The PDK used here is IHP SG13G2 with a modified .lib file: the timing, capacitance and power values were changed, while the .lef, .gds and wire RC files are unchanged. All results below are for the modified .lib, and differ from what the original PDK gives.

### src/rtl/cla_seq_pkg.sv
// ---------------------------------------------------------------------------
// cla_seq_pkg
// Shared definitions for the multi-word carry-lookahead sequencer:
//   - operation encodings on in_op
//   - FSM state type
//   - width of the reused lookahead slice
// ---------------------------------------------------------------------------
package cla_seq_pkg;

    localparam logic [1:0] OP_ADD = 2'b00;
    localparam logic [1:0] OP_SUB = 2'b01;
    localparam logic [1:0] OP_ADC = 2'b10;
    localparam logic [1:0] OP_RSV = 2'b11;  // executes as ADD

    localparam int unsigned SLICE_W = 8;

    typedef enum logic [1:0] {
        S_IDLE,
        S_RUN,
        S_DONE
    } state_t;

endpackage

### src/rtl/cla8_slice.sv
// ---------------------------------------------------------------------------
// cla8_slice
// Combinational 8-bit carry-lookahead adder built from per-bit
// propagate/generate terms.
// Ports:
//   a[7:0], b[7:0] : addends
//   cin            : carry into bit 0
//   s[7:0]         : sum
//   c7             : carry into bit 7 (for signed overflow detection)
//   cout           : carry out of bit 7
// ---------------------------------------------------------------------------
module cla8_slice (
    input  logic [7:0] a,
    input  logic [7:0] b,
    input  logic       cin,
    output logic [7:0] s,
    output logic       c7,
    output logic       cout
);

    logic [7:0] p;
    logic [7:0] g;
    logic [8:0] c;

    assign p = a ^ b;
    assign g = a & b;

    // Each carry is a flat OR of products: g[j] qualified by every propagate
    // above it, plus cin qualified by all propagates below the carry.
    always_comb begin
        logic acc;
        logic term;
        c    = '0;
        c[0] = cin;
        for (int unsigned i = 0; i < 8; i++) begin
            acc = 1'b0;
            for (int unsigned j = 0; j <= i; j++) begin
                term = g[j];
                for (int unsigned m = j + 1; m <= i; m++) begin
                    term = term & p[m];
                end
                acc = acc | term;
            end
            term = cin;
            for (int unsigned m = 0; m <= i; m++) begin
                term = term & p[m];
            end
            c[i+1] = acc | term;
        end
    end

    assign s    = p ^ c[7:0];
    assign c7   = c[7];
    assign cout = c[8];

endmodule

### src/rtl/cla_multiword_seq.sv
// ---------------------------------------------------------------------------
// cla_multiword_seq
// Performs a WORDS x 8-bit ADD / SUB / ADC by pushing one 8-bit chunk per
// clock (LSB first) through a single cla8_slice, rippling the carry through
// a register between chunks.
// Ports:
//   clk, rst            : clock, synchronous active-high reset
//   in_valid/in_ready   : request handshake (ready only in IDLE)
//   in_op               : 00 ADD, 01 SUB (A-B), 10 ADC, 11 treated as ADD
//   in_a, in_b, in_cin  : operands and carry-in (cin used by ADC only)
//   out_valid/out_ready : result handshake
//   out_sum             : W-bit result
//   out_cout            : carry out of MSB (SUB: 1 = no borrow)
//   out_ovf             : signed overflow
//   out_zero            : out_sum == 0
// Optional macro CLA_SEQ_SAT_EN: saturate out_sum on signed overflow.
// ---------------------------------------------------------------------------
module cla_multiword_seq
    import cla_seq_pkg::*;
#(
    parameter int WORDS = 4,
    parameter int CNT_W = 4
) (
    input  logic                       clk,
    input  logic                       rst,
    input  logic                       in_valid,
    output logic                       in_ready,
    input  logic [1:0]                 in_op,
    input  logic [SLICE_W*WORDS-1:0]   in_a,
    input  logic [SLICE_W*WORDS-1:0]   in_b,
    input  logic                       in_cin,
    output logic                       out_valid,
    input  logic                       out_ready,
    output logic [SLICE_W*WORDS-1:0]   out_sum,
    output logic                       out_cout,
    output logic                       out_ovf,
    output logic                       out_zero
);

    localparam int unsigned W = SLICE_W * WORDS;

    state_t             state, state_nxt;
    logic [CNT_W-1:0]   cnt;
    logic               carry;
    logic [W-1:0]       a_reg;
    logic [W-1:0]       b_reg;
    logic [W-1:0]       sum_reg;
    logic               cout_reg;
    logic               ovf_reg;
    logic               zero_reg;

    logic [7:0]         a_chunk;
    logic [7:0]         b_chunk;
    logic [7:0]         s_chunk;
    logic               c7_s;
    logic               cout_s;
    logic               last;
    logic               ovf_now;
    logic [W-1:0]       sum_merged;
    logic [W-1:0]       sum_final;

    cla8_slice u_slice (
        .a    (a_chunk),
        .b    (b_chunk),
        .cin  (carry),
        .s    (s_chunk),
        .c7   (c7_s),
        .cout (cout_s)
    );

    // Chunk selection and merge of the slice sum into the result image.
    always_comb begin
        a_chunk    = '0;
        b_chunk    = '0;
        sum_merged = sum_reg;
        for (int unsigned k = 0; k < WORDS; k++) begin
            if (cnt == CNT_W'(k)) begin
                a_chunk = a_reg[k*SLICE_W +: SLICE_W];
                b_chunk = b_reg[k*SLICE_W +: SLICE_W];
                sum_merged[k*SLICE_W +: SLICE_W] = s_chunk;
            end
        end
    end

    assign last    = (cnt == CNT_W'(WORDS - 1));
    assign ovf_now = c7_s ^ cout_s;

    always_comb begin
        sum_final = sum_merged;
`ifdef CLA_SEQ_SAT_EN
        if (last && ovf_now) begin
            sum_final = a_reg[W-1] ? {1'b1, {(W-1){1'b0}}}
                                   : {1'b0, {(W-1){1'b1}}};
        end
`endif
    end

    // Next-state and handshake outputs.
    always_comb begin
        state_nxt = state;
        in_ready  = 1'b0;
        out_valid = 1'b0;
        case (state)
            S_IDLE: begin
                in_ready = 1'b1;
                if (in_valid) state_nxt = S_RUN;
            end
            S_RUN: begin
                if (last) state_nxt = S_DONE;
            end
            S_DONE: begin
                out_valid = 1'b1;
                if (out_ready) state_nxt = S_IDLE;
            end
            default: state_nxt = S_IDLE;
        endcase
    end

    always_ff @(posedge clk) begin
        if (rst) begin
            state    <= S_IDLE;
            cnt      <= '0;
            carry    <= 1'b0;
            a_reg    <= '0;
            b_reg    <= '0;
            sum_reg  <= '0;
            cout_reg <= 1'b0;
            ovf_reg  <= 1'b0;
            zero_reg <= 1'b0;
        end else begin
            state <= state_nxt;
            case (state)
                S_IDLE: begin
                    if (in_valid) begin
                        a_reg <= in_a;
                        b_reg <= (in_op == OP_SUB) ? ~in_b : in_b;
                        cnt   <= '0;
                        case (in_op)
                            OP_SUB:  carry <= 1'b1;
                            OP_ADC:  carry <= in_cin;
                            default: carry <= 1'b0;
                        endcase
                    end
                end
                S_RUN: begin
                    sum_reg <= sum_final;
                    carry   <= cout_s;
                    if (last) begin
                        cout_reg <= cout_s;
                        ovf_reg  <= ovf_now;
                        zero_reg <= (sum_final == '0);
                    end else begin
                        cnt <= cnt + 1'b1;
                    end
                end
                default: ;
            endcase
        end
    end

    assign out_sum  = sum_reg;
    assign out_cout = cout_reg;
    assign out_ovf  = ovf_reg;
    assign out_zero = zero_reg;

endmodule

### config.mk
export PLATFORM = ihp-sg13g2
export DESIGN_NAME = cla_multiword_seq
export DESIGN_NICKNAME = d
export VERILOG_FILES = /design/src/rtl/cla_seq_pkg.sv /design/src/rtl/cla8_slice.sv /design/src/rtl/cla_multiword_seq.sv
export SDC_FILE = /design/constraint.sdc
export NUM_CORES = 1
export LEC_CHECK = 0
export ABC_AREA = 1
export ABC_CLOCK_PERIOD_IN_PS = 2800
export BUFFER_PORTS_ARGS = -buffer_cell sg13g2_buf_2
export CAP_MARGIN = 25
export CORE_UTILIZATION = 40
export CTS_CLUSTER_DIAMETER = 200
export CTS_CLUSTER_SIZE = 6
export DETAILED_ROUTE_END_ITERATION = 8
export LIB_FILES = /design/modified/sg13g2_stdcell_typ_1p20V_25C.lib
export PLACE_DENSITY = 0.62
export SYNTH_ARGS = -nofsm -noshare
export SYNTH_HDL_FRONTEND = slang
export SYNTH_HIERARCHICAL = 1
export SYNTH_SLANG_ARGS = --single-unit
### constraint.sdc
create_clock -name clk -period 2.8 [get_ports clk]
set_input_delay 0.56 -clock clk [delete_from_list [all_inputs] [get_ports clk]]
set_output_delay 0.56 -clock clk [all_outputs]
set_load 0.02 [all_outputs]
### ihp-sg13g2_excerpts/config.mk
# Excerpt of ihp-sg13g2/config.mk
# A value set with ?= is a default, which the design's own settings replace.
export DONT_USE_CELLS += \
sg13g2_lgcp_1 \
sg13g2_sighold \
sg13g2_slgcp_1 \
sg13g2_dfrbp_2
export IO_PLACER_V ?= Metal2
export IO_PLACER_H ?= Metal3
export MIN_ROUTING_LAYER    ?= Metal2
export MAX_ROUTING_LAYER    ?= Metal5
### ihp-sg13g2_excerpts/tech.lef
# Excerpt of ihp-sg13g2/lef/sg13g2_tech.lef
LAYER Metal1
  TYPE ROUTING ;
  DIRECTION HORIZONTAL ;
  PITCH 0.42 ;
  WIDTH 0.16 ;
END Metal1
LAYER Metal2
  TYPE ROUTING ;
  DIRECTION VERTICAL ;
  PITCH 0.48 ;
  WIDTH 0.20 ;
END Metal2
LAYER Metal3
  TYPE ROUTING ;
  DIRECTION HORIZONTAL ;
  PITCH 0.42 ;
  WIDTH 0.20 ;
END Metal3
LAYER Metal4
  TYPE ROUTING ;
  DIRECTION VERTICAL ;
  PITCH 0.48 ;
  WIDTH 0.20 ;
END Metal4
LAYER Metal5
  TYPE ROUTING ;
  DIRECTION HORIZONTAL ;
  PITCH 0.42 ;
  WIDTH 0.20 ;
END Metal5
# Excerpt of ihp-sg13g2/lef/sg13g2_stdcell.lef
SITE CoreSite
  CLASS CORE ;
  SIZE 0.48 BY 3.78 ;
END CoreSite
### ihp-sg13g2_excerpts/setRC.tcl
# Excerpt of ihp-sg13g2/setRC.tcl
# Resistance in kohm and capacitance in pF, per um of wire. Final timing uses extracted values instead.
set_layer_rc -layer Metal2 -resistance 2.53519E-03 -capacitance 1.69121E-04
set_layer_rc -layer Metal3 -resistance 1.54329E-03 -capacitance 1.82832E-04
set_layer_rc -layer Metal4 -resistance 6.31424E-04 -capacitance 1.66454E-04
set_layer_rc -layer Metal5 -resistance 6.84051E-04 -capacitance 8.57431E-05
set_wire_rc -signal -resistance 2.07259E-03 -capacitance 1.73072E-04
set_wire_rc -clock -resistance 2.48603E-03 -capacitance 1.44812E-04
### ihp-sg13g2_excerpts/modified/cells.lib
/* modified .lib (not the original values) */
/* An excerpt, not the whole library; the values are the modified ones that the flow read. It holds,
   for a selection of cell families, the type with the most instances after synthesis of run 1. Some
   cells of the worst setup path after synthesis of run 1 are included. Some of that path's arcs
   have their delay table, with only the index points near the path's slews and loads. Of an arc's
   conditions, only those that set its delay on the path are kept. Further tables are examples, with
   their first few index points only. Other cells, attributes and tables are omitted. */
/* /design/modified/sg13g2_stdcell_typ_1p20V_25C.lib (modified) */
library (sg13g2_stdcell_typ_1p20V_25C) {
  delay_model : table_lookup;
  capacitive_load_unit (1,pf);
  leakage_power_unit : "1pW";
  time_unit : "1ns";
  voltage_unit : "1V";
  nom_voltage : 1.2;
  power_lut_template (POWER_7x7ds1) {
    variable_1 : input_transition_time;
    variable_2 : total_output_net_capacitance;
  }
  lu_table_template (TIMING_DELAY_7x7ds1) {
    variable_1 : input_net_transition;
    variable_2 : total_output_net_capacitance;
  }
  power_lut_template (passive_POWER_7x1ds1) {
    variable_1 : input_transition_time;
  }
  cell (sg13g2_a21oi_1) {
    area : 9.072;
    cell_leakage_power : 61.8176;
    pin (Y) {
      direction : "output";
      function : "!((A1*A2)+B1)";
      max_capacitance : 0.3;
      internal_power () {
        related_pin : "B1";
        rise_power (POWER_7x7ds1) {
          index_1 ("0.0186, 0.0966, 0.174");
          index_2 ("0.001, 0.0234, 0.039");
          values ( \
            "0.00321898, 0.00386123, 0.00380199", \
            "0.00313366, 0.00350401, 0.00357296", \
            "0.0033547, 0.00339413, 0.00347954" \
          );
        }
      }
    }
    pin (A1) {
      direction : "input";
      capacitance : 0.00343587;
    }
    pin (A2) {
      direction : "input";
      capacitance : 0.00347642;
    }
    pin (B1) {
      direction : "input";
      capacitance : 0.00328125;
    }
  }
  cell (sg13g2_a22oi_1) {
    area : 10.8486;
    pin (Y) {
      direction : "output";
      function : "!((A1*A2)+(B1*B2))";
      max_capacitance : 0.3;
      timing () {
        related_pin : "B2";
        timing_sense : negative_unate;
        timing_type : combinational;
        when : "(A1 * !A2)";
        cell_fall (TIMING_DELAY_7x7ds1) {
          index_1 ("0.0186, 0.0966");
          index_2 ("0.001, 0.0234");
          values ( \
            "0.0335646, 0.124653", \
            "0.0580548, 0.165306" \
          );
        }
      }
    }
    pin (A1) {
      direction : "input";
      capacitance : 0.00353812;
    }
    pin (A2) {
      direction : "input";
      capacitance : 0.00352909;
    }
    pin (B1) {
      direction : "input";
      capacitance : 0.00346317;
    }
    pin (B2) {
      direction : "input";
      capacitance : 0.00343754;
    }
  }
  cell (sg13g2_and2_1) {
    area : 9.072;
    cell_leakage_power : 104.584;
    pin (X) {
      direction : "output";
      function : "(A*B)";
      max_capacitance : 0.3;
      timing () {
        related_pin : "A";
        timing_sense : positive_unate;
        timing_type : combinational;
        cell_rise (TIMING_DELAY_7x7ds1) {
          index_1 ("0.0186, 0.0966");
          index_2 ("0.001, 0.0234");
          values ( \
            "0.079557, 0.162098", \
            "0.118185, 0.201894" \
          );
        }
      }
    }
    pin (A) {
      direction : "input";
      capacitance : 0.00261884;
    }
    pin (B) {
      direction : "input";
      capacitance : 0.0026122;
    }
  }
  cell (sg13g2_buf_2) {
    area : 9.072;
    cell_leakage_power : 192.438;
    pin (X) {
      direction : "output";
      function : "A";
      max_capacitance : 0.6;
      timing () {
        related_pin : "A";
        timing_sense : positive_unate;
        timing_type : combinational;
        cell_rise (TIMING_DELAY_7x7ds1) {
          index_1 ("0.0186, 0.0966");
          index_2 ("0.001, 0.0468");
          values ( \
            "0.0504615, 0.113582", \
            "0.0841576, 0.148251" \
          );
        }
      }
    }
    pin (A) {
      direction : "input";
      capacitance : 0.00303834;
    }
  }
  cell (sg13g2_dfrbpq_1) {
    area : 48.9888;
    cell_leakage_power : 459.464;
    pin (Q) {
      direction : "output";
      function : "IQ";
      max_capacitance : 0.3;
      timing () {
        related_pin : "CLK";
        timing_sense : non_unate;
        timing_type : rising_edge;
        cell_fall (TIMING_DELAY_7x7ds1) {
          index_1 ("0.0186, 0.0966");
          index_2 ("0.001, 0.0234");
          values ( \
            "0.245313, 0.332498", \
            "0.305111, 0.392496" \
          );
        }
      }
    }
    pin (CLK) {
      direction : "input";
      capacitance : 0.00221574;
      internal_power () {
        rise_power (passive_POWER_7x1ds1) {
          index_1 ("0.0186, 0.0966");
          values ( \
            "0.0118201, 0.0114067" \
          );
        }
      }
    }
    pin (D) {
      direction : "input";
      capacitance : 0.0011357;
    }
    pin (RESET_B) {
      direction : "input";
      capacitance : 0.00406933;
    }
    ff (IQ,IQN) {
      clear : "RESET_B'";
      clocked_on : "CLK";
      next_state : "D";
    }
  }
  cell (sg13g2_inv_1) {
    area : 5.4432;
    cell_leakage_power : 49.1425;
    pin (Y) {
      direction : "output";
      function : "!(A)";
      max_capacitance : 0.3;
    }
    pin (A) {
      direction : "input";
      capacitance : 0.00301082;
    }
  }
  cell (sg13g2_inv_4) {
    area : 10.8864;
    pin (Y) {
      direction : "output";
      function : "!(A)";
      max_capacitance : 1.2;
      timing () {
        related_pin : "A";
        timing_sense : negative_unate;
        timing_type : combinational;
        cell_fall (TIMING_DELAY_7x7ds1) {
          index_1 ("0.0966, 0.174");
          index_2 ("0.001, 0.0936");
          values ( \
            "0.0514883, 0.18946", \
            "0.0642936, 0.244119" \
          );
        }
      }
    }
    pin (A) {
      direction : "input";
      capacitance : 0.0117822;
    }
  }
  cell (sg13g2_nand2_1) {
    area : 7.2576;
    cell_leakage_power : 73.121;
    pin (Y) {
      direction : "output";
      function : "!(A*B)";
      max_capacitance : 0.3;
      timing () {
        related_pin : "A";
        timing_sense : negative_unate;
        timing_type : combinational;
        cell_rise (TIMING_DELAY_7x7ds1) {
          index_1 ("0.0186, 0.0966");
          index_2 ("0.001, 0.0234, 0.039");
          values ( \
            "0.0247626, 0.0946777, 0.141805", \
            "0.0476391, 0.141169, 0.189977" \
          );
        }
      }
    }
    pin (A) {
      direction : "input";
      capacitance : 0.00242418;
    }
    pin (B) {
      direction : "input";
      capacitance : 0.00250162;
    }
  }
  cell (sg13g2_nor2_1) {
    area : 7.2576;
    cell_leakage_power : 96.1913;
    pin (Y) {
      direction : "output";
      function : "!(A+B)";
      max_capacitance : 0.3;
    }
    pin (A) {
      direction : "input";
      capacitance : 0.00288865;
    }
    pin (B) {
      direction : "input";
      capacitance : 0.00277311;
    }
  }
  cell (sg13g2_nor2_2) {
    area : 10.8864;
    pin (Y) {
      direction : "output";
      function : "!(A+B)";
      max_capacitance : 0.3;
      timing () {
        related_pin : "B";
        timing_sense : negative_unate;
        timing_type : combinational;
        cell_fall (TIMING_DELAY_7x7ds1) {
          index_1 ("0.0186, 0.0966, 0.174");
          index_2 ("0.001, 0.0234");
          values ( \
            "0.0175838, 0.0423733", \
            "0.0343836, 0.0774743", \
            "0.0432378, 0.100449" \
          );
        }
      }
    }
    pin (A) {
      direction : "input";
      capacitance : 0.00551315;
    }
    pin (B) {
      direction : "input";
      capacitance : 0.0053241;
    }
  }
  cell (sg13g2_o21ai_1) {
    area : 9.072;
    cell_leakage_power : 92.4472;
    pin (Y) {
      direction : "output";
      function : "!((A1+A2)*B1)";
      max_capacitance : 0.3;
      timing () {
        related_pin : "A1";
        timing_sense : negative_unate;
        timing_type : combinational;
        cell_rise (TIMING_DELAY_7x7ds1) {
          index_1 ("0.0186, 0.0966");
          index_2 ("0.001, 0.0234");
          values ( \
            "0.104273, 0.348858", \
            "0.148743, 0.39941" \
          );
        }
      }
      internal_power () {
        related_pin : "B1";
        rise_power (POWER_7x7ds1) {
          index_1 ("0.0186, 0.0966");
          index_2 ("0.001, 0.0234, 0.039");
          values ( \
            "0.00200232, 0.00260952, 0.00260051", \
            "0.00182099, 0.00233046, 0.00237654" \
          );
        }
      }
    }
    pin (A1) {
      direction : "input";
      capacitance : 0.00374242;
    }
    pin (A2) {
      direction : "input";
      capacitance : 0.00370807;
    }
    pin (B1) {
      direction : "input";
      capacitance : 0.00356269;
    }
  }
  cell (sg13g2_tiehi) {
    area : 7.2576;
    cell_leakage_power : 41.2269;
    pin (L_HI) {
      direction : "output";
      function : "1";
    }
  }
  cell (sg13g2_xnor2_1) {
    area : 14.5152;
    cell_leakage_power : 130.494;
    pin (Y) {
      direction : "output";
      function : "!(A^B)";
      max_capacitance : 0.3;
      timing () {
        related_pin : "B";
        timing_sense : non_unate;
        timing_type : combinational;
        cell_fall (TIMING_DELAY_7x7ds1) {
          index_1 ("0.0186, 0.0966");
          index_2 ("0.001, 0.0234");
          values ( \
            "0.0513147, 0.168568", \
            "0.0830626, 0.213487" \
          );
        }
      }
    }
    pin (A) {
      direction : "input";
      capacitance : 0.00640884;
    }
    pin (B) {
      direction : "input";
      capacitance : 0.00580067;
    }
  }
}
The following results are with the modified .lib, not the original.
Cells and area after synthesis of run 1, for the excerpt's cell types
Cells by type
  dfrbpq_1: count 106, area 5192.8 µm²
  nor2_1: count 106, area 769.3 µm²
  a21oi_1: count 97, area 880.0 µm²
  o21ai_1: count 90, area 816.5 µm²
  inv_1: count 70, area 381.0 µm²
  xnor2_1: count 38, area 551.6 µm²
  nand2_1: count 38, area 275.8 µm²
  a22oi_1: count 33, area 358.0 µm²
  nor2_2: count 27, area 293.9 µm²
  buf_2: count 22, area 199.6 µm²
  inv_4: count 4, area 43.5 µm²
  and2_1: count 2, area 18.1 µm²
  tiehi: count 1, area 7.3 µm²
  other types (16): count 94, area 1036.0 µm²
  total: count 728, area 10823.5 µm²

Worst setup path after synthesis of run 1, arc by arc
No wires, ideal clock.
Launch
  path kind: reg-to-reg
  launch clock arrival: 0.0000 ns
Arc by arc
  dfrbpq_1: pins CLK -> Q, edge in and out rise -> fall, input transition 0.0000 ns, output load 0.0116 pF, arc delay 0.2722 ns, arrival at the output 0.2722 ns
  nor2_2: pins A -> Y, edge in and out fall -> rise, input transition 0.0713 ns, output load 0.0344 pF, arc delay 0.1416 ns, arrival at the output 0.4138 ns
  inv_4: pins A -> Y, edge in and out rise -> fall, input transition 0.1424 ns, output load 0.0131 pF, arc delay 0.0804 ns, arrival at the output 0.4942 ns
  nor2_2: pins B -> Y, edge in and out fall -> rise, input transition 0.0572 ns, output load 0.0243 pF, arc delay 0.1058 ns, arrival at the output 0.6000 ns
  buf_8: pins A -> X, edge in and out rise -> rise, input transition 0.1069 ns, output load 0.0327 pF, arc delay 0.0986 ns, arrival at the output 0.6986 ns
  buf_2: pins A -> X, edge in and out rise -> rise, input transition 0.0302 ns, output load 0.0351 pF, arc delay 0.1026 ns, arrival at the output 0.8012 ns
  a22oi_1: pins B2 -> Y, edge in and out rise -> fall, input transition 0.0734 ns, output load 0.0024 pF, arc delay 0.0571 ns, arrival at the output 0.8583 ns
  nand2_1: pins A -> Y, edge in and out fall -> rise, input transition 0.0494 ns, output load 0.0174 pF, arc delay 0.0919 ns, arrival at the output 0.9502 ns
  nor2_1: pins B -> Y, edge in and out rise -> fall, input transition 0.0950 ns, output load 0.0084 pF, arc delay 0.0605 ns, arrival at the output 1.0107 ns
  nor3_2: pins B -> Y, edge in and out fall -> rise, input transition 0.0420 ns, output load 0.0112 pF, arc delay 0.1048 ns, arrival at the output 1.1155 ns
  nor2_2: pins B -> Y, edge in and out rise -> fall, input transition 0.0953 ns, output load 0.0078 pF, arc delay 0.0472 ns, arrival at the output 1.1627 ns
  nor3_2: pins C -> Y, edge in and out fall -> rise, input transition 0.0304 ns, output load 0.0084 pF, arc delay 0.0742 ns, arrival at the output 1.2369 ns
  [3 not listed]
  nor2b_2: pins A -> Y, edge in and out fall -> rise, input transition 0.0292 ns, output load 0.0114 pF, arc delay 0.0576 ns, arrival at the output 1.4430 ns
  xnor2_1: pins B -> Y, edge in and out rise -> fall, input transition 0.0586 ns, output load 0.0114 pF, arc delay 0.1254 ns, arrival at the output 1.5683 ns
  inv_1: pins A -> Y, edge in and out fall -> rise, input transition 0.1083 ns, output load 0.0072 pF, arc delay 0.1070 ns, arrival at the output 1.6753 ns
  nor2b_1: pins B_N -> Y, edge in and out rise -> rise, input transition 0.0864 ns, output load 0.0029 pF, arc delay 0.0997 ns, arrival at the output 1.7750 ns
  nor2_1: pins A -> Y, edge in and out rise -> fall, input transition 0.0512 ns, output load 0.0085 pF, arc delay 0.0501 ns, arrival at the output 1.8250 ns
  nor2_2: pins A -> Y, edge in and out fall -> rise, input transition 0.0380 ns, output load 0.0050 pF, arc delay 0.0511 ns, arrival at the output 1.8762 ns
  nand2_2: pins B -> Y, edge in and out rise -> fall, input transition 0.0374 ns, output load 0.0056 pF, arc delay 0.0540 ns, arrival at the output 1.9302 ns
  nor2_2: pins A -> Y, edge in and out fall -> rise, input transition 0.0352 ns, output load 0.0050 pF, arc delay 0.0504 ns, arrival at the output 1.9805 ns
  nand2_2: pins B -> Y, edge in and out rise -> fall, input transition 0.0375 ns, output load 0.0052 pF, arc delay 0.0531 ns, arrival at the output 2.0336 ns
  nor2_2: pins B -> Y, edge in and out fall -> rise, input transition 0.0347 ns, output load 0.0055 pF, arc delay 0.0442 ns, arrival at the output 2.0778 ns
  nor2b_2: pins A -> Y, edge in and out rise -> fall, input transition 0.0389 ns, output load 0.0052 pF, arc delay 0.0275 ns, arrival at the output 2.1053 ns
  nor2b_2: pins A -> Y, edge in and out fall -> rise, input transition 0.0239 ns, output load 0.0011 pF, arc delay 0.0289 ns, arrival at the output 2.1342 ns
End of the path
  arrival time: 2.1342 ns
  data required time: 2.6149 ns
  setup slack: 0.4807 ns

The following results are with the modified .lib, not the original.
==> results of run 1 <==
-- power by group through the flow --
stage	sequential, uW	clock, uW	combinational, uW
4_1_cts	2400	1560	621
5_1_grt	2410	1620	695
2_1_floorplan	2410	0	439
3_5_place_dp	2420	0	619
6_report	2400	1540	621
3_3_place_gp	2420	0	613
-- how the worst max path moves through the flow --
| stage | endpoint | startpoint | slack (ns) | cells past startpoint |
|---|---|---|---|---|
| 2_1_floorplan | out_zero$_SDFFE_PP0P_ | cnt[3]$_SDFFE_PP0P_ | 0.48 | 26 |
| 3_3_place_gp | out_zero$_SDFFE_PP0P_ | cnt[3]$_SDFFE_PP0P_ | 0.31 | 24 |
| 3_5_place_dp | out_zero$_SDFFE_PP0P_ | cnt[0]$_SDFFE_PP0P_ | 0.21 | 23 |
| 4_1_cts | out_zero$_SDFFE_PP0P_ | cnt[1]$_SDFFE_PP0P_ | 0.20 | 23 |
| 5_1_grt | out_zero$_SDFFE_PP0P_ | cnt[1]$_SDFFE_PP0P_ | -0.002 | 23 |
| 6_report | out_zero$_SDFFE_PP0P_ | cnt[1]$_SDFFE_PP0P_ | 0.25 | 23 |
-- per-stage QoR --
step,std cells,power (uW)
after detailed placement,958,3040
after global placement,958,3030
after global routing,986,4720
final,986,4560
after floorplan,833,2850
after CTS,981,4580
-- logic make-up after synthesis --
| group | after synthesis | share of synthesized area |
|---|---|---|
| simple gates | 228 | 0.180 |
| xor+xnor | 41 | 0.0550 |
| buf+inv | 127 | 0.0883 |
| compound gates | 225 | 0.196 |
| flops | 106 | 0.480 |
| other cells | 1 | 0.000671 |
-- worst min-delay path: cells and delay by family (launching register included) --
family | cells | cell delay, ns
AND/OR/NAND/NOR | 2 | 0.10
flip-flops | 1 | 0.28
-- layer usage --
metal	global-route usage	part of all wire
Metal3	0.124	0.44
Metal4	0	0.033
Metal5	0	0
Metal2	0.193	0.52
-- layout make-up --
| type | instances | area (um2) | share of cell area |
|---|---|---|---|
| tie | 106 | 769 | 0.0575 |
| inverter | 78 | 454 | 0.0339 |
| clock buffer | 23 | 793 | 0.0592 |
| multi-input combinational | 494 | 4670 | 0.349 |
| timing repair buffer | 179 | 1500 | 0.112 |
| sequential | 106 | 5190 | 0.388 |
-- Yosys cell counts --
master | number | share of area
inv_4 | 4 | 0.0040
nor2b_2 | 9 | 0.011
a22oi_1 | 33 | 0.033
nor3_1 | 9 | 0.0075
a21oi_1 | 97 | 0.081
a221oi_1 | 1 | 0.0013
xor2_1 | 3 | 0.0040
nand2b_1 | 4 | 0.0034
nor4_1 | 1 | 0.0010
buf_4 | 8 | 0.011
nor2b_1 | 10 | 0.0084
xnor2_1 | 38 | 0.051
inv_2 | 4 | 0.0027
nor2_1 | 106 | 0.071
inv_1 | 70 | 0.035
nand3_1 | 3 | 0.0025
nand2_1 | 38 | 0.025
buf_1 | 16 | 0.011
o21ai_1 | 90 | 0.075
tiehi | 1 | 0.00067
nand2_2 | 15 | 0.015
dfrbpq_1 | 106 | 0.48
nor2_2 | 27 | 0.027
buf_8 | 3 | 0.0065
buf_2 | 22 | 0.018
and2_1 | 2 | 0.0017
a21oi_2 | 3 | 0.0040
nor3_2 | 4 | 0.0060
a21o_1 | 1 | 0.0012
-- repair_timing --
action	4_1_cts	5_1_grt
setup endpoints to repair	0	1
setup buffers	0	5
hold buffers	0	0
resized for setup	0	1
==> flow_metrics.tcl, run 1 <==
set metrics [dict create \
    hold_class "flip-flop to flip-flop" \
    firstDrtPassIters 4 \
    min_to "out_ovf$_SDFFE_PP0P_" \
    cp.arrival_ns 2.65 \
    area_growth_pct 23.7 \
    antennaDiodeCount 0 \
    critPathKind "flip-flop to flip-flop" \
    fin_nets 1053 \
    route.metal3.wl_um 9990 \
    p_leak_uw 0.671 \
    grt_use_total 0.0777 \
    htree_levels 4 \
    worst_slew_pin_slew_ns 0.438 \
    max_cap_viol_count 0 \
    vias 5225 \
    syn-cell-area_mm2 0.0108 \
    swShare 0.184 \
    fin_hold_ws_ns 0.428 \
    metal2_length_um 11800 \
    layout_setup_ws_ns 0.252 \
    syn_avg_cell_area_um2 14.9 \
    ys.warnings.count 4 \
    drive_above_1_share 0.200 \
    wirelength_um 22500 \
    io_pins 108 \
    cts_tree "built" \
    grt_pass1_vias 5417 \
    clk_latency_ns 0.29 \
    path_max_fanout 8 \
    drc 0 \
    clk_path_buf_depth 2 \
    final_common_cell "buf_2" \
    drv_fanout 1 \
    crit_slowest_cell "dfrbpq_1" \
    cts_sinks 106 \
    worst-path-buf-inv 3 \
    violations "fanout limit" \
    fin_util 0.502 \
    via_per_inst 5.30 \
    hold_violations 0 \
    grt_pass1_wl_um 34700 \
    synth.distinct_cells 29 \
    dieWidth_um 200 \
    synth-seq-area-share 0.480 \
    grt_max_degree 17 \
    routabilityCongestion 0.514 \
    maxSlewViolCount 0 \
    synth_cells 728 \
    overflow 0 \
    reg2regPathDepth 23 \
    die_area_mm2 0.0398 \
    ant_nets 0 \
    metal4_length_um 751 \
    fillers 1597 \
    reg2reg_slack_ns 0.25 \
    r2r-start "cnt[1]$_SDFFE_PP0P_" \
    setup_violations 0 \
    rows 43 \
    hpwl_um 18300 \
    wl_per_cell_um 22.9 \
    slowest_delay_ns 0.38 \
    design_area_mm2 0.0134 \
    well_tap_count 0 \
    post-place-ws_ns 0.213 \
    r2r-end "out_zero$_SDFFE_PP0P_" \
    power_density_mw_per_mm2 340 \
    internal_power_uw 3720 \
    drt_iter0_drc 239 \
    io_buffer_count 107 \
    cp.required_ns 2.91 \
    min_period_ns 2.55 \
    die_h_um 200 \
    clkPwrFrac 0.337 \
    period_share 0.910 \
    crit_path_start_kind "flip-flop" \
    cp-end-kind "flip-flop" \
    crit_top_cell "nor2b_2" \
    sequentialPowerShare 0.527 \
    combPwrFrac 0.136 \
    layout_common_cells "buf_2, dfrbpq_1, tiehi, nor2_1, a21oi_1" \
    tns_ns 0 \
    coreArea_mm2 0.0267 \
    antenna_found_initial 0 \
    max_freq_mhz 392 \
    root_buffer "buf_8" \
    ir_drop_uv 16000 \
    cp_top_family "simple AND/OR/NAND/NOR gates" \
    cts_buffers 17 \
    worstHoldPathCells 2 \
    relSlewSlack 0.825 \
    fin_skew_ns 0.00531 \
    status "finished with violations" \
    hp-start "out_ovf$_SDFFE_PP0P_" \
    cts.reportedPaths.clkPinSlew_ns 0.03 \
    path_cells "inv_1, nand2_1, nor2b_2, buf_1, a22oi_1, nand2_1, xnor2_1, nor3_2, nor2b_2, nor3_2, nor2b_1, nor2b_2, xnor2_1, inv_1, nor2b_1, nor2_1, nor2_2, nand2_2, nor2_2, nand2_2, nor2_2, nor2b_2, nor2b_2" \
    start_util 0.406 \
    synth-seq-cells 106 \
    netSwitchingPower_uw 836 \
    placed_area_mm2 0.0126 \
]
(Power assumes the default switching activity.)
==> run 2, diff against run 1 <==
--- a/config.mk
+++ b/config.mk
@@ -5,10 +5,11 @@
 export SDC_FILE = /design/constraint.sdc
 export NUM_CORES = 1
 export LEC_CHECK = 0
-export ABC_AREA = 1
+export ABC_AREA = 0
 export ABC_CLOCK_PERIOD_IN_PS = 2800
 export BUFFER_PORTS_ARGS = -buffer_cell sg13g2_buf_2
 export CAP_MARGIN = 25
+export CORE_MARGIN = 22
 export CORE_UTILIZATION = 40
 export CTS_CLUSTER_DIAMETER = 200
 export CTS_CLUSTER_SIZE = 6
@@ -19,3 +20,4 @@
 export SYNTH_HDL_FRONTEND = slang
 export SYNTH_HIERARCHICAL = 1
 export SYNTH_SLANG_ARGS = --single-unit
+export TNS_END_PERCENT = 20
The following results are with the modified .lib, not the original.
==> run 2 against run 1 <==
The run still ends with fanout limit unresolved. Final area is 1.0% lower. Critical path type unchanged. Clock skew is 0.0019 ns lower. Sequential share of layout area is 0.45 points higher.
==> flow_metrics.tcl, run 2 <==
set metrics [dict create \
    grt_use_total 0.0719 \
    regArea_mm2 0.00520 \
    critPathKind "flip-flop to flip-flop" \
    hold_violations 0 \
    ys.warnings.count 4 \
    worst_slew_pin_slew_ns 0.445 \
    rows 42 \
    period_share 0.930 \
    drt_iter0_drc 191 \
    via_per_inst 5.38 \
    crit_path_start_kind "flip-flop" \
    ant_nets 0 \
    drv_fanout 1 \
    slowest_delay_ns 0.35 \
    syn-cell-area_mm2 0.0105 \
    io_buffer_count 107 \
    final_common_cell "nand2_1" \
    fin_hold_ws_ns 0.423 \
    cts.reportedPaths.clkPinSlew_ns 0.03 \
    tns_ns 0 \
    io_pins 108 \
    r2r-start "cnt[1]$_SDFFE_PP0P_" \
    reg2reg_slack_ns 0.20 \
    yosysMostFrequentCell "nand2_1" \
    synth.distinct_cells 34 \
    crit_slowest_cell "dfrbpq_2" \
    cp-end-kind "flip-flop" \
    hp-start "b_reg[20]$_SDFFE_PP0P_" \
    root_buffer "buf_8" \
    start_util 0.410 \
    cts_tree "built" \
    maxSlewViolCount 0 \
    drive_above_1_share 0.156 \
    placed_area_mm2 0.0124 \
    layout_setup_ws_ns 0.197 \
    wirelength_um 22800 \
    area_growth_pct 25.9 \
    ir_drop_uv 9280 \
    violations "fanout limit" \
    drc 0 \
    coreArea_mm2 0.0257 \
    synth_common_cells "nand2_1, dfrbpq_1, nor2_1" \
    grt_pass1_vias 5425 \
    clk_path_buf_depth 2 \
    wl_per_cell_um 23.6 \
    well_tap_count 0 \
    grt_max_degree 17 \
    synth-seq-cells 106 \
    max_cap_viol_count 0 \
    synth_ff_type "dfrbpq_1" \
    dieWidth_um 206 \
    grt_pass1_wl_um 34700 \
    synth_area_leader_cell "dfrbpq_1" \
    fin_skew_ns 0.00339 \
    yosys-top-cells-area "dfrbpq_1, nand2_1, a21oi_1, nor2_1, xor2_1" \
    die_area_mm2 0.0425 \
    multi_input_area_mm2 0.00485 \
    post-place-ws_ns -0.00493 \
    p_leak_uw 0.627 \
    power_density_mw_per_mm2 324 \
    antenna_found_initial 0 \
    crit_top_cell "buf_2" \
    cp.required_ns 2.86 \
    startpoint "cnt[1]$_SDFFE_PP0P_" \
    cts_buffers 17 \
    routabilityCongestion 0.531 \
    fin_nets 1032 \
    synth_top_area_frac 0.494 \
    path_cells "nand2_2, nor3_2, buf_2, buf_2, a22oi_1, nand3_1, inv_1, a21oi_2, o21ai_1, buf_2, a221oi_1, nor4_2, xnor2_1, nor3_1, nand4_1, o21ai_1" \
    layout_common_cells "nand2_1, buf_2, tiehi, dfrbpq_1, nor2_1" \
    overflow 0 \
    r2r-end "out_zero$_SDFFE_PP0P_" \
    design_area_mm2 0.0132 \
    clk_latency_ns 0.29 \
    setup_violations 0 \
    relSlewSlack 0.823 \
    worstHoldPathCells 2 \
    reg2regPathDepth 16 \
    cp.arrival_ns 2.66 \
    min_to "b_reg[20]$_SDFFE_PP0P_" \
    max_freq_mhz 384 \
    hold_class "flip-flop to flip-flop" \
    cts_sinks 106 \
    die_h_um 206 \
    syn_avg_cell_area_um2 15.1 \
    fillers 1530 \
    hpwl_um 18100 \
    firstDrtPassIters 5 \
    synth-seq-area-share 0.494 \
    antennaDiodeCount 0 \
    holdBufCountCts 0 \
    vias 5189 \
    htree_levels 4 \
    min_period_ns 2.60 \
    status "finished with violations" \
    path_max_fanout 7 \
    synth_cells 698 \
]
## run 2: cell count changes after synthesis, sizes merged, moves of 8 or more
cell / before / now
nand2: 53 / 161
nor2b: 19 / 4
xnor2: 38 / 10
nor2: 133 / 82
o21ai: 90 / 14
nand3: 3 / 34
a21oi: 100 / 80
inv: 78 / 9
and2: 2 / 12
nor3: 13 / 43
xor2: 3 / 38
a22oi: 33 / 17
nor4: 1 / 9
## run 2: routing by layer
| layer | routed length, um | vias up | track usage |
|---|---|---|---|
| Metal1 | - | 2840 | - |
| Metal2 | 11500 | 2271 | 0.170 |
| Metal3 | 10700 | 78 | 0.122 |
| Metal4 | 477 | 0 | 0 |
| Metal5 | 0 | - | 0 |
## run 2: worst max-delay path, delay by kind of cell, from the launching register on
family / cells / cell delay, ns
flip-flops: 1 / 0.35
AO/OA/AOI/OAI: 5 / 0.70
AND/OR/NAND/NOR: 6 / 0.68
buffers and inverters: 4 / 0.51
XOR/XNOR: 1 / 0.15
## run 2: kinds of logic (layout without fill, tap and decap cells)
kind of cell | count (synthesis) | count (layout) | synth area share
simple gates | 366 | 366 | 0.284
buf+inv | 58 | 220 | 0.0460
other cells | 1 | 106 | 0.000690
flops | 106 | 106 | 0.494
xor+xnor | 48 | 48 | 0.0662
compound gates | 119 | 119 | 0.110
## run 2: final cells by class
cell class                      instances  area share
Timing Repair Buffer                  188       0.120
Tie cell                              106      0.0581
Sequential cell                       106       0.392
Clock buffer                           23      0.0598
Inverter                                9     0.00383
Multi-Input combinational cell        533       0.366
## run 2: where the power goes
part           switching (uW)  internal (uW)
sequential               32.5           2300
clock                     432           1100
combinational             236            201
## run 2: worst max path at each step
stage,to
final,out_zero$_SDFFE_PP0P_
after global routing,out_zero$_SDFFE_PP0P_
after CTS,out_zero$_SDFFE_PP0P_
after detailed placement,out_zero$_SDFFE_PP0P_
after global placement,out_zero$_SDFFE_PP0P_
after floorplan,out_zero$_SDFFE_PP0P_
## run 2: stage by stage
step	instances	utilization	total power, uW
2_1_floorplan	803	-	2620
3_3_place_gp	934	0.481	2770
3_5_place_dp	934	0.481	2770
4_1_cts	958	0.513	4320
5_1_grt	965	0.516	4430
6_report	965	0.516	4300
## run 2: what timing repair did
action                                  CTS  global route
endpoints found under the setup margin    1            18
setup buffers                             1             8
resized for setup                         0            10
cloned                                    0             0
pin swaps                                 1            12
==> run 3, diff against run 2 <==
--- a/config.mk
+++ b/config.mk
@@ -10,12 +10,12 @@
 export BUFFER_PORTS_ARGS = -buffer_cell sg13g2_buf_2
 export CAP_MARGIN = 25
 export CORE_MARGIN = 22
-export CORE_UTILIZATION = 40
+export CORE_UTILIZATION = 55
 export CTS_CLUSTER_DIAMETER = 200
 export CTS_CLUSTER_SIZE = 6
 export DETAILED_ROUTE_END_ITERATION = 8
 export LIB_FILES = /design/modified/sg13g2_stdcell_typ_1p20V_25C.lib
-export PLACE_DENSITY = 0.62
+export PLACE_DENSITY = 0.81
 export SYNTH_ARGS = -nofsm -noshare
 export SYNTH_HDL_FRONTEND = slang
 export SYNTH_HIERARCHICAL = 1
The following results are with the modified .lib, not the original.
==> run 3 against run 2 <==
Cell count down 0.41%. Core utilization up 17 points. Via count up 6.6%. Clock skew up 0.0061 ns. The flow still finishes with violations (fanout limit). Sequential cell count unchanged. Register-to-register slack worse by 0.06 ns.
==> flow_metrics.tcl, run 3 (synthesis gave the netlist of run 2 again) <==
set metrics [dict create \
    drv_fanout 1 \
    io_pins 108 \
    cp.required_ns 2.89 \
    root_buffer "buf_4" \
    min_to "a_reg[8]$_SDFFE_PP0P_" \
    antenna_found_initial 0 \
    route.metal3.wl_um 9920 \
    dieWidth_um 182 \
    start_util 0.561 \
    antennaDiodeCount 0 \
    max_cap_viol_count 0 \
    drive_above_1_share 0.159 \
    final_common_cell "nand2_1" \
    die_h_um 182 \
    clk_latency_ns 0.32 \
    startpoint "cnt[0]$_SDFFE_PP0P_" \
    ir_drop_uv 9980 \
    cts.reportedPaths.clkPinSlew_ns 0.03 \
    overflow 0 \
    worst_slew_pin_slew_ns 0.434 \
    grt_pass1_vias 5639 \
    period_share 0.952 \
    holdBufCountCts 0 \
    reg2regPathDepth 16 \
    firstDrtPassIters 5 \
    r2r-end "out_zero$_SDFFE_PP0P_" \
    metal4_length_um 943 \
    metal2_length_um 11900 \
    power_density_mw_per_mm2 286 \
    grt_use_total 0.0931 \
    die_area_mm2 0.0332 \
    grt_max_degree 17 \
    cts_sinks 106 \
    coreArea_mm2 0.0187 \
    tns_ns 0 \
    drt_iter0_drc 277 \
    hold_class "primary input to flip-flop" \
    critPathKind "flip-flop to flip-flop" \
    hp-start "rst" \
    r2r-start "cnt[0]$_SDFFE_PP0P_" \
    ant_nets 0 \
    relSlewSlack 0.827 \
    via_per_inst 5.76 \
    fin_hold_ws_ns 0.416 \
    grt_pass1_wl_um 35900 \
    fin_nets 1028 \
    wl_per_cell_um 23.7 \
    worstHoldPathCells 2 \
    crit_path_start_kind "flip-flop" \
    fin_skew_ns 0.00952 \
    cp-end-kind "flip-flop" \
    cts_tree "built" \
    status "finished with violations" \
    htree_levels 4 \
    path_max_fanout 6 \
    well_tap_count 0 \
    clk_path_buf_depth 2 \
    drc 0 \
    p_leak_uw 0.337 \
    vias 5531 \
    min_period_ns 2.67 \
    hpwl_um 18300 \
    max_freq_mhz 375 \
    cp.arrival_ns 2.76 \
    reg2reg_slack_ns 0.13 \
    layout_common_cells "nand2_1, buf_2, tiehi, dfrbpq_1, nor2_1" \
    violations "fanout limit" \
    setup_violations 0 \
    rows 36 \
    wirelength_um 22800 \
    cts_buffers 17 \
    io_buffer_count 107 \
    area_growth_pct 22.4 \
    routabilityCongestion 0.541 \
    hold_violations 0 \
    maxSlewViolCount 0 \
]
==> run 3: area by class of cell <==
cell class	instances	area, um2
Clock buffer	23	435
Fill cell	930	5870
Inverter	9	50.8
Multi-Input combinational cell	533	4850
Sequential cell	106	5200
Tie cell	106	769
Timing Repair Buffer	184	1570
==> run 3: layer usage <==
layer / share of wire / track usage
Metal2: 0.52 / 0.236
Metal3: 0.44 / 0.144
Metal5: 0.00026 / 0
Metal4: 0.041 / 0.00380
==> run 3: what timing repair did <==
item	in CTS	in global routing
pin swaps	0	6
setup buffers	0	9
gates resized for setup	1	7
endpoints found under the setup margin	1	18
==> run 3: worst max path at each step <==
| stage | depth (start not counted) | end |
|---|---|---|
| final | 16 | out_zero$_SDFFE_PP0P_ |
| after global routing | 14 | out_zero$_SDFFE_PP0P_ |
| after CTS | 15 | out_zero$_SDFFE_PP0P_ |
| after detailed placement | 14 | out_zero$_SDFFE_PP0P_ |
| after global placement | 14 | out_zero$_SDFFE_PP0P_ |
| after floorplan | 15 | out_zero$_SDFFE_PP0P_ |
==> run 3: stage by stage <==
stage / power (uW) / instance area (um2) / util / cells / setup WS, ns
floorplan: 2620 / 11300 / - / 803 / 0.000880
global placement: 2750 / 12300 / 0.658 / 929 / 0.130
detailed placement: 2770 / 12300 / 0.658 / 929 / -0.0371
CTS: 3680 / 12800 / 0.681 / 952 / 0.000180
global route: 3790 / 12900 / 0.687 / 961 / -0.0365
finish: 3680 / 12900 / 0.687 / 961 / 0.134
==> run 3: power breakdown <==
group / switching [uW] / total (uW) / internal (uW)
clock: 339 / 909 / 569
combinational: 239 / 442 / 203
sequential: 33.1 / 2330 / 2290
==> run 3: worst max-delay path, cell delays in order, from the launching register on <==
cell      delay [ns]
dfrbpq_2        0.34
inv_1           0.12
nor4_2          0.24
buf_2           0.15
a22oi_1         0.06
nand3_1         0.09
o21ai_1         0.15
buf_2           0.12
a21oi_2         0.08
o21ai_1         0.16
buf_1           0.11
a221oi_1        0.18
nor4_2          0.06
xnor2_1         0.14
nor3_1          0.12
nand4_1         0.15
o21ai_1         0.17
